[src/rtl/mem_arbiter.sv]
// Two-port memory arbiter: shares one synchronous RAM between a CPU port and
// a host/loader port. Each access takes an ACCESS cycle (address/write driven)
// followed by a RESP cycle (ack pulse, read data from the RAM). When both
// ports are busy they alternate, so back-to-back grants skip IDLE.
module mem_arbiter #(
    parameter int unsigned ADDR_W = 8,
    parameter int unsigned DATA_W = 8
) (
    input  logic              clk,
    input  logic              rst_n,

    // CPU port
    input  logic              cpu_req,
    input  logic              cpu_we,
    input  logic [ADDR_W-1:0] cpu_addr,
    input  logic [DATA_W-1:0] cpu_wdata,
    output logic              cpu_ack,
    output logic [DATA_W-1:0] cpu_rdata,
    output logic              cpu_stall,

    // Host / loader port
    input  logic              host_req,
    input  logic              host_we,
    input  logic [ADDR_W-1:0] host_addr,
    input  logic [DATA_W-1:0] host_wdata,
    output logic              host_ack,
    output logic [DATA_W-1:0] host_rdata,
    input  logic              host_hold,

    // Synchronous RAM side
    output logic [ADDR_W-1:0] mem_addr,
    output logic [DATA_W-1:0] mem_wdata,
    output logic              mem_we,
    input  logic [DATA_W-1:0] mem_rdata
);

    typedef enum logic [1:0] {
        StIdle   = 2'd0,
        StAccess = 2'd1,
        StResp   = 2'd2
    } state_e;

    typedef enum logic {
        OwnCpu  = 1'b0,
        OwnHost = 1'b1
    } owner_e;

    state_e              state_q;
    owner_e              owner_q;
    owner_e              last_owner_q;
    logic [ADDR_W-1:0]   mem_addr_q;
    logic [DATA_W-1:0]   mem_wdata_q;
    logic                mem_we_q;
    logic                cpu_ack_q;
    logic                host_ack_q;

    logic                cpu_elig;
    logic                host_elig;
    logic                grant_valid;
    owner_e              grant_owner;
    logic [ADDR_W-1:0]   sel_addr;
    logic [DATA_W-1:0]   sel_wdata;
    logic                sel_we;

    // host_hold only gates the CPU; the host is always eligible.
    assign cpu_elig  = cpu_req & ~host_hold;
    assign host_elig = host_req;

    // Arbitration: pick a winner in IDLE (round-robin on ties) or hand over to
    // the other port at the end of RESP. The finishing owner is never re-granted
    // straight out of RESP, which is what gives the 2-cycle alternation.
    always_comb begin
        grant_valid = 1'b0;
        grant_owner = OwnCpu;
        case (state_q)
            StIdle: begin
                if (cpu_elig && host_elig) begin
                    grant_valid = 1'b1;
                    grant_owner = (last_owner_q == OwnCpu) ? OwnHost : OwnCpu;
                end else if (cpu_elig) begin
                    grant_valid = 1'b1;
                    grant_owner = OwnCpu;
                end else if (host_elig) begin
                    grant_valid = 1'b1;
                    grant_owner = OwnHost;
                end
            end
            StResp: begin
                if (owner_q == OwnCpu && host_elig) begin
                    grant_valid = 1'b1;
                    grant_owner = OwnHost;
                end else if (owner_q == OwnHost && cpu_elig) begin
                    grant_valid = 1'b1;
                    grant_owner = OwnCpu;
                end
            end
            default: begin
                grant_valid = 1'b0;
                grant_owner = OwnCpu;
            end
        endcase
    end

    // Mux the winning port's request fields onto the memory request path.
    always_comb begin
        if (grant_owner == OwnHost) begin
            sel_addr  = host_addr;
            sel_wdata = host_wdata;
            sel_we    = host_we;
        end else begin
            sel_addr  = cpu_addr;
            sel_wdata = cpu_wdata;
            sel_we    = cpu_we;
        end
    end

    // Arbiter FSM with registered memory-side and ack outputs.
    always_ff @(posedge clk or negedge rst_n) begin
        if (!rst_n) begin
            state_q      <= StIdle;
            owner_q      <= OwnHost;
            last_owner_q <= OwnHost;  // so the CPU wins the first tie
            mem_addr_q   <= '0;
            mem_wdata_q  <= '0;
            mem_we_q     <= 1'b0;
            cpu_ack_q    <= 1'b0;
            host_ack_q   <= 1'b0;
        end else begin
            // Strobes default low; each is raised for a single cycle below.
            mem_we_q   <= 1'b0;
            cpu_ack_q  <= 1'b0;
            host_ack_q <= 1'b0;
            case (state_q)
                StIdle, StResp: begin
                    if (grant_valid) begin
                        state_q      <= StAccess;
                        owner_q      <= grant_owner;
                        last_owner_q <= grant_owner;
                        mem_addr_q   <= sel_addr;
                        mem_wdata_q  <= sel_wdata;
                        mem_we_q     <= sel_we;
                    end else begin
                        state_q <= StIdle;
                    end
                end
                StAccess: begin
                    // RAM samples the address on this edge; data and ack line up next cycle.
                    state_q    <= StResp;
                    cpu_ack_q  <= (owner_q == OwnCpu);
                    host_ack_q <= (owner_q == OwnHost);
                end
                default: begin
                    state_q <= StIdle;
                end
            endcase
        end
    end

    assign mem_addr   = mem_addr_q;
    assign mem_wdata  = mem_wdata_q;
    assign mem_we     = mem_we_q;
    assign cpu_ack    = cpu_ack_q;
    assign host_ack   = host_ack_q;
    // Read data only meaningful alongside the owner's ack on a read.
    assign cpu_rdata  = mem_rdata;
    assign host_rdata = mem_rdata;
    assign cpu_stall  = cpu_req & ~cpu_ack_q;

    // Write strobe may only be up during the ACCESS cycle.
    a_we_only_in_access: assert property (
        @(posedge clk) disable iff (!rst_n) mem_we_q |-> (state_q == StAccess)
    );

    // Only one port is ever acknowledged at a time, and only in RESP.
    a_ack_exclusive: assert property (
        @(posedge clk) disable iff (!rst_n)
        (cpu_ack_q || host_ack_q) |-> (!(cpu_ack_q && host_ack_q) && state_q == StResp)
    );

endmodule

[config.mk]
export PLATFORM = ihp-sg13g2
export DESIGN_NAME = mem_arbiter
export DESIGN_NICKNAME = d
export VERILOG_FILES = /design/src/rtl/mem_arbiter.sv
export SDC_FILE = /design/constraint.sdc
export NUM_CORES = 1
export LEC_CHECK = 0
export BUFFER_PORTS_ARGS = -buffer_cell sg13g2_buf_4
export CORE_ASPECT_RATIO = 1.2
export CORE_MARGIN = 20
export CORE_UTILIZATION = 42
export CTS_BUF_LIST = sg13g2_buf_8
export DETAILED_ROUTE_END_ITERATION = 10
export HOLD_SLACK_MARGIN = 0.05
export PLACE_DENSITY = 0.83
export SKIP_CTS_REPAIR_TIMING = 1
export SYNTH_ARGS = -nofsm -noshare
export SYNTH_HDL_FRONTEND = slang
export SYNTH_SLANG_ARGS = --single-unit
[constraint.sdc]
create_clock -name clk -period 1.6 [get_ports clk]
set_clock_uncertainty 0.2 [all_clocks]
set_input_delay 0.16 -clock clk [delete_from_list [all_inputs] [get_ports clk]]
set_output_delay 0.16 -clock clk [all_outputs]
set_load 0.01 [all_outputs]
==> results of run 1 <==
## stage by stage
stage,cells,total power [mW]
after floorplan,93,1.62
after global placement,141,1.95
after detailed placement,141,1.97
after CTS,148,2.34
after global routing,151,2.43
final,151,2.32
## per-layer routing
layer	up-vias	part of all wire (%)
Metal3	0	48
Metal4	0	0
Metal2	354	52
Metal5	-	0
Metal1	434	-
## worst max-delay path by stage
stage | from | end | slack (ps)
3_5_place_dp | cpu_req | mem_addr[2] | 230
3_3_place_gp | cpu_req | mem_wdata[4] | 260
5_1_grt | last_owner_q | mem_addr[2] | 160
6_report | last_owner_q | mem_addr[2] | 240
2_1_floorplan | last_owner_q | mem_addr[0] | 380
4_1_cts | last_owner_q | mem_addr[2] | 230
## kinds of logic (layout without fill, tap and decap cells)
group	after synthesis	count (layout)	synth area share, %
multiplexers	32	32	28.9
buffers and inverters	23	81	11.6
flip-flops	22	22	52.1
AND/OR/NAND/NOR	12	12	5.44
AO/OA/AOI/OAI	4	4	2.02
## placed cells by master, fill, tap and decap left out
cell / synthesis / final
mux2_2: 9 / 9
buf_8: 2 / 5
buf_2: 0 / 2
buf_1: 16 / 7
a21oi_1: 3 / 3
nor2b_1: 3 / 3
inv_4: 1 / 1
inv_1: 1 / 3
dfrbpq_1: 22 / 22
buf_4: 0 / 58
and2_1: 2 / 2
mux2_1: 23 / 23
nand2b_1: 2 / 2
nor2b_2: 1 / 1
inv_2: 2 / 2
a221oi_1: 1 / 1
dlygate4sd3_1: 0 / 3
nand2_1: 2 / 2
nor3_1: 1 / 1
or3_1: 1 / 1
## worst max-delay path, stage by stage, from the launching register on
cell and delay (ps):
dfrbpq_1 220, inv_2 50, a221oi_1 190, buf_1 230, mux2_2 230, mux2_1 120
## synthesized netlist by cell type, drive strengths merged
cell and n:
mux2 32, nand2 2, a21oi 3, nor2b 4, a221oi 1, buf 19
nand2b 2, nor3 1, or3 1, dfrbpq 22, and2 2, inv 4
## report_power, final
| group | switching (mW) | internal, mW | total (mW) |
|---|---|---|---|
| Sequential | 0.0933 | 1.09 | 1.18 |
| Clock | 0.135 | 0.234 | 0.369 |
| Combinational | 0.261 | 0.511 | 0.771 |
## flip-flops by register name, indices dropped and copies added, names as in the netlist
name and flops:
cpu_ack 1, host_ack 1, last_owner_q 1, mem_addr 8, mem_wdata 8, mem_we 1
state_q 2
## cell type report
cell class / count / area (um2)
clock inverters: 2 / 10.9
flip-flops and latches: 22 / 1080
multi-input cells: 48 / 751
inverters: 4 / 30.8
fillers: 210 / 1640
repair buffers: 70 / 960
clock buffers: 5 / 118
==> flow_summary.ini, run 1 <==
[logic_synthesis]
mappedNetlistNets = 140
syn-mean-instance-area_um2 = 22.2
yosysSeqAreaShare_pct = 52.1
ys_warn_count = 1
synth_cell_types = 18
syn_area_um2 = 2070
yosys.area.top_type = dfrbpq_1
ys_ff_latch = 22
synth.area.top_cells = dfrbpq_1 (52%), mux2_1 (20%), mux2_2 (8.7%)
yosysTopAreaCellShare_pct = 52.1
synthCells = 93

[global_route]
grtUsagemetal2_pct = 12.8
grt_use_metal4_pct = 0
grt_pass1_vias = 906
grt_use_total_pct = 5.31
grt_max_degree = 9
grt_overflow = 0
grtUsagemetal3_pct = 8.91
grt-busiest-layer = Metal2
antenna_found_initial = 0
grt_pass1_wl_mm = 6.70

[worst_hold_path]
min_path_cells = 3
hold_class = primary input to register
holdPathEnd = mem_wdata[2]
min_from = host_wdata[2]

[detailed_routing]
wl_metal2_mm = 2.28
wl_per_cell_um = 29.2
via_per_inst = 5.22
wirelength_mm = 4.42
vias = 788
ant_nets = 0
remaining_drc_errors = 0
first_pass_iters = 3
metal3RoutedLength_mm = 2.14
drtIter0Drc = 28
dr_wl_metal4_um = 0

[clocking]
clock_latency_ps = 140
cts_buffers = 5
root_buffer = buf_8
path_clk_slew_ps = 30
htreeDepth = 2
cts_tree = built
clockBufferDepth = 2
cts_sinks = 22

[pwr]
p_per_area_nw_per_um2 = 788
ir_drop_uv = 3020
power_leakage_nw = 134

[timing]
slew_headroom_pct = 90.9
hold_viol = 0
tightest_slew_ps = 228
holdWs_ps = 105
setup_tns_ps = 0
slew_viol_final = 0
fmax_ghz = 0.736
period_needed_ps = 1360
setup_ws_ps = 241
rsz0062_at_grt = no
period_share_pct = 84.9
finalSetupViolations = 0
drv_fanout = 0

[placed_design]
place_hpwl_mm = 3.83
numPortBuffers = 58
dp_slack_ps = 229
gp_congestion = 0.575
placed_cell_area_um2 = 2770

[floorplanning]
coreArea_um2 = 4580
tap_cells = 0
initial_utilization_pct = 45.1
dieArea_um2 = 12200
io_pins = 83
row_count = 19
die_y_um = 117
die_width_um = 104

[worst_setup_path]
reg2reg_slack_ps = 240
reg2regPathDepth = 5
cp-start-kind = register
timing.rr.end = mem_addr[2]
worstSetupPathType = register to register
crit_path_max_fanout = 7
arrival_ps = 1180
required_ps = 1420
cp-end-kind = register
r2r-start = last_owner_q

[finish]
area_growth_pct = 42.5
drive_gt1_share_pct = 51.7
antenna_cells = 0
nets = 198
final_core_util_pct = 64.3
fin_area_um2 = 2950

[outcome]
status = finished clean

[run]
maxCapViolCount = 0
(Power assumes the default switching activity.)
==> inputs of run 2 (changes only) <==
- clock period: 1.6 -> 1.4 ns (I/O delays scaled with it)
==> run 2 against run 1 <==
Compared with the run above: worst setup slack lost 150 ps; via count unchanged; sequential power rose by 14%; worst hold slack got worse by 25 ps; combinational power increased by 18%; power up 15%; clock power rose by 14%; count of clock-buffer cells in the layout did not move; largest power group unchanged; core utilization grew 0.63 points; die area did not move; largest cell class unchanged; flip-flop and latch count is the same.
==> flow_summary.ini, run 2 (synthesis gave the netlist of run 1 again) <==
[timing]
slew_headroom_pct = 91.1
period_share_pct = 93.6
period_needed_ps = 1310
hold_viol = 0
finalSetupViolations = 0
drv_fanout = 0
tightest_slew_ps = 224
rsz0062_at_grt = no
slew_viol_final = 0
setup_tns_ps = 0
fmax_ghz = 0.763

[detailed_routing]
via_per_inst = 5.18
wirelength_mm = 4.40
ant_nets = 0
vias = 788
wl_per_cell_um = 28.9
first_pass_iters = 3
drtIter0Drc = 20
remaining_drc_errors = 0

[worst_hold_path]
hold_class = primary input to output port
min_path_cells = 0

[worst_setup_path]
cp_slowest_cell = dfrbpq_1
required_ps = 1220
cpPeakStageDelay_ps = 220
arrival_ps = 1130
cp-start-kind = register
worst-path-buf-inv = 3
cp-end-kind = register
reg2reg_slack_ps = 90
path_cells = inv_2 > a221oi_1 > buf_2 > buf_4 > mux2_2 > mux2_1
timing.rr.end = mem_addr[5]
crit_cells = 6
crit_path_max_fanout = 7
r2r-start = last_owner_q
endpoint = mem_addr[5]
reg2regPathDepth = 6
cp-startpoint = last_owner_q
cp_top_family = buffers and inverters
worstSetupPathType = register to register

[finish]
layout_common_cells = buf_4 (61), mux2_1 (23), dfrbpq_1 (22)
nets = 199
layout_commonest_cell = buf_4
finalNonFillerCells = 152
antenna_cells = 0
fillCellCount = 214
area_growth_pct = 43.9
drive_gt1_share_pct = 53.3

[global_route]
grt_pass1_vias = 881
grtUsagemetal2_pct = 12.1
grt_use_metal4_pct = 0
antenna_found_initial = 0
grt-busiest-layer = Metal2
grtUsagemetal3_pct = 8.41
grt_use_total_pct = 5.02
grt_pass1_wl_mm = 6.47
grt_overflow = 0
grt_max_degree = 9

[floorplanning]
tap_cells = 0
coreArea_um2 = 4580
row_count = 19
die_width_um = 104
dieArea_um2 = 12200
initial_utilization_pct = 45.1
io_pins = 83
die_y_um = 117

[clocking]
root_buffer = buf_8
cts_buffers = 5
clock_latency_ps = 140
cts_sinks = 22
htreeDepth = 2
clockBufferDepth = 2
cts_tree = built
path_clk_slew_ps = 30

[pwr]
ir_drop_uv = 6560
p_sw_uw = 564
p_per_area_nw_per_um2 = 900
combinationalPowerShare_pct = 33.9
switching_share_pct = 21.0
clkPwrFrac_pct = 15.7
power_leakage_nw = 131
p_seq_share_pct = 50.4
intPower_mw = 2.12

[placed_design]
dp_cells = 141
gp_congestion = 0.583
numPortBuffers = 58
place_hpwl_mm = 3.72

[outcome]
status = finished clean

[run]
maxCapViolCount = 0
run 2: changes by cell type in the layout (fill, tap and decap cells not counted):
cell / previous run / this run
buf_4: 58 / 61
buf_1: 7 / 5
run 2: layout make-up:
type | instances | area [um2] | share of cell area (%)
flip-flops and latches | 22 | 1080 | 36.2
repair buffers | 71 | 989 | 33.2
clock buffers | 5 | 118 | 3.96
inverters | 4 | 30.8 | 1.04
clock inverters | 2 | 10.9 | 0.366
multi-input cells | 48 | 751 | 25.2
run 2: worst reg2reg max path, delay by kind of cell, from the launching register on:
family / cells / stage delay [ps]
DFF: 1 / 220
AOI/OAI and AO/OA: 1 / 160
buffers and inverters: 3 / 310
muxes: 2 / 310
run 2: worst min-delay path by stage:
stage | to | start
global placement | cpu_rdata[4] | mem_rdata[4]
finish | cpu_rdata[4] | mem_rdata[4]
detailed placement | cpu_rdata[4] | mem_rdata[4]
CTS | mem_we | host_we
global route | cpu_rdata[4] | mem_rdata[4]
floorplan | cpu_ack | rst_n
run 2: power by group through the flow:
stage / clock [mW] / combinational (mW) / sequential, mW
after global placement: 0 / 0.886 / 1.35
after floorplan: 0 / 0.462 / 1.39
after detailed placement: 0 / 0.898 / 1.36
final: 0.421 / 0.908 / 1.35
after global routing: 0.442 / 0.977 / 1.37
after CTS: 0.426 / 0.903 / 1.35
run 2: metrics by stage:
step | cell area (um2) | setup slack (ps) | hold slack, ps | power [mW] | utilization (%)
floorplan | 2070 | 184 | 37.0 | 1.85 | -
global placement | 2780 | 60.7 | 80.1 | 2.24 | 60.5
detailed placement | 2780 | -2.66 | 80.1 | 2.26 | 60.5
CTS | 2900 | -15.7 | -31.8 | 2.68 | 63.4
global route | 2980 | 17.7 | 80.1 | 2.79 | 64.9
finish | 2980 | 90.0 | 80.0 | 2.68 | 64.9
run 2: routing by layer:
layer	wire length, um	vias to the layer above
Metal1	-	440
Metal2	2280	346
Metal3	2120	2
Metal5	0	-
Metal4	4	0
==> inputs of run 3 (changes only) <==
- SETUP_SLACK_MARGIN: unset -> 0.5
==> run 3 against run 2 <==
Compared with the run above: fmax is 5.6% higher; power is 2.1% higher; critical path depth stayed put; cell area is 0.18% higher; the flow now finishes with violations (negative hold slack).
==> flow_summary.ini, run 3 (synthesis gave the netlist of run 1 again) <==
[detailed_routing]
wirelength_mm = 4.47
vias = 782
ant_nets = 0
remaining_drc_errors = 0
wl_per_cell_um = 29.4
via_per_inst = 5.14
drtIter0Drc = 36
first_pass_iters = 4

[finish]
nets = 198
layout_commonest_cell = buf_4
fillCellCount = 227
drive_gt1_share_pct = 55.9
layout_common_cells = buf_4 (59), mux2_1 (23), dfrbpq_1 (20)
antenna_cells = 0
area_growth_pct = 44.2

[floorplanning]
die_width_um = 104
tap_cells = 0
die_y_um = 117
row_count = 19
coreArea_um2 = 4580
io_pins = 83
initial_utilization_pct = 45.1
dieArea_um2 = 12200

[clocking]
clockBufferDepth = 2
cts_buffers = 5
path_clk_slew_ps = 30
root_buffer = buf_8
clock_latency_ps = 140
htreeDepth = 2
cts_sinks = 22
cts_tree = built

[global_route]
grt_use_metal4_pct = 0.0396
grt_overflow = 0
grt_use_total_pct = 5.14
grt_pass1_vias = 894
grtUsagemetal2_pct = 12.3
grt-busiest-layer = Metal2
grtUsagemetal3_pct = 8.67
antenna_found_initial = 0
grt_pass1_wl_mm = 6.59
grt_max_degree = 9

[worst_setup_path]
required_ps = 1220
cp-end-kind = register
worstSetupPathType = register to register
crit_path_max_fanout = 8
arrival_ps = 1060
cp-start-kind = register

[timing]
setup_ws_ps = 159
drv_fanout = 0
slew_viol_final = 0
period_share_pct = 88.6
tightest_slew_ps = 226
fmax_ghz = 0.806
holdWs_ps = -25.6
finalSetupViolations = 0
period_needed_ps = 1240
slew_headroom_pct = 91.0
setup_tns_ps = 0
hold_viol = 1
rsz0062_at_grt = yes

[pwr]
p_per_area_nw_per_um2 = 917
ir_drop_uv = 5390
p_total_mw = 2.74
power_leakage_nw = 128

[worst_hold_path]
hold_class = primary input to register

[placed_design]
gp_congestion = 0.568
numPortBuffers = 58
place_hpwl_mm = 3.80
dp_slack_ps = 97.9

[run]
maxCapViolCount = 0

[outcome]
status = complete, but fails checks
violations = negative hold slack
[run 3: changes by cell type in the layout (fill, tap and decap cells not counted), sizes merged]
cell	delta
inv	+1
dlygate4sd3	-3
buf	+2
[run 3: per-stage QoR]
step / util [%] / hold slack, ps / instance area [um2] / cells
detailed placement: 60.7 / 80.1 / 2780 / 140
floorplan: - / 37.0 / 2070 / 93
finish: 65.1 / -25.6 / 2980 / 152
CTS: 63.6 / -17.8 / 2920 / 148
global route: 65.1 / -12.1 / 2980 / 152
global placement: 60.7 / 80.1 / 2780 / 140
[run 3: area by class of cell]
| class | instances | area [um2] | share of cell area (%) |
|---|---|---|---|
| Timing Repair Buffer | 70 | 974 | 32.7 |
| Inverter | 4 | 34.5 | 1.16 |
| Multi-Input combinational cell | 48 | 758 | 25.4 |
| Sequential cell | 22 | 1080 | 36.3 |
| Clock inverter | 3 | 16.3 | 0.547 |
| Clock buffer | 5 | 118 | 3.95 |
[run 3: worst max-delay path: stages (launching register included)]
cell and delay [ps]:
dfrbpq_2 220, nor2b_1 40, a221oi_1 160, buf_2 130
buf_8 90, mux2_2 170, mux2_1 110
[run 3: worst paths after layout]
| check | start | endpoint | slack, ps | cells past startpoint |
|---|---|---|---|---|
| setup reg to reg | last_owner_q | mem_addr[6] | 160 | 6 |
| hold reg to reg | state_q[1] | state_q[1] | 110 | 1 |
| hold / removal | host_we | mem_we | -30 | 3 |
| max in group asynchronous | rst_n | mem_addr[6] | 690 | 2 |
| min in group asynchronous | rst_n | last_owner_q | 10 | 1 |
| setup / recovery | last_owner_q | mem_addr[6] | 160 | 6 |
[run 3: report_power, final]
group          internal (mW)  switching, mW
registers               1.25          0.116
clock network          0.270          0.162
logic                  0.630          0.308
[run 3: routing by layer]
metal	wire length, um	part of all wire, %	vias up
Metal5	0	0	-
Metal4	3	0.067	0
Metal3	2130	48	2
Metal2	2330	52	343
Metal1	-	-	437
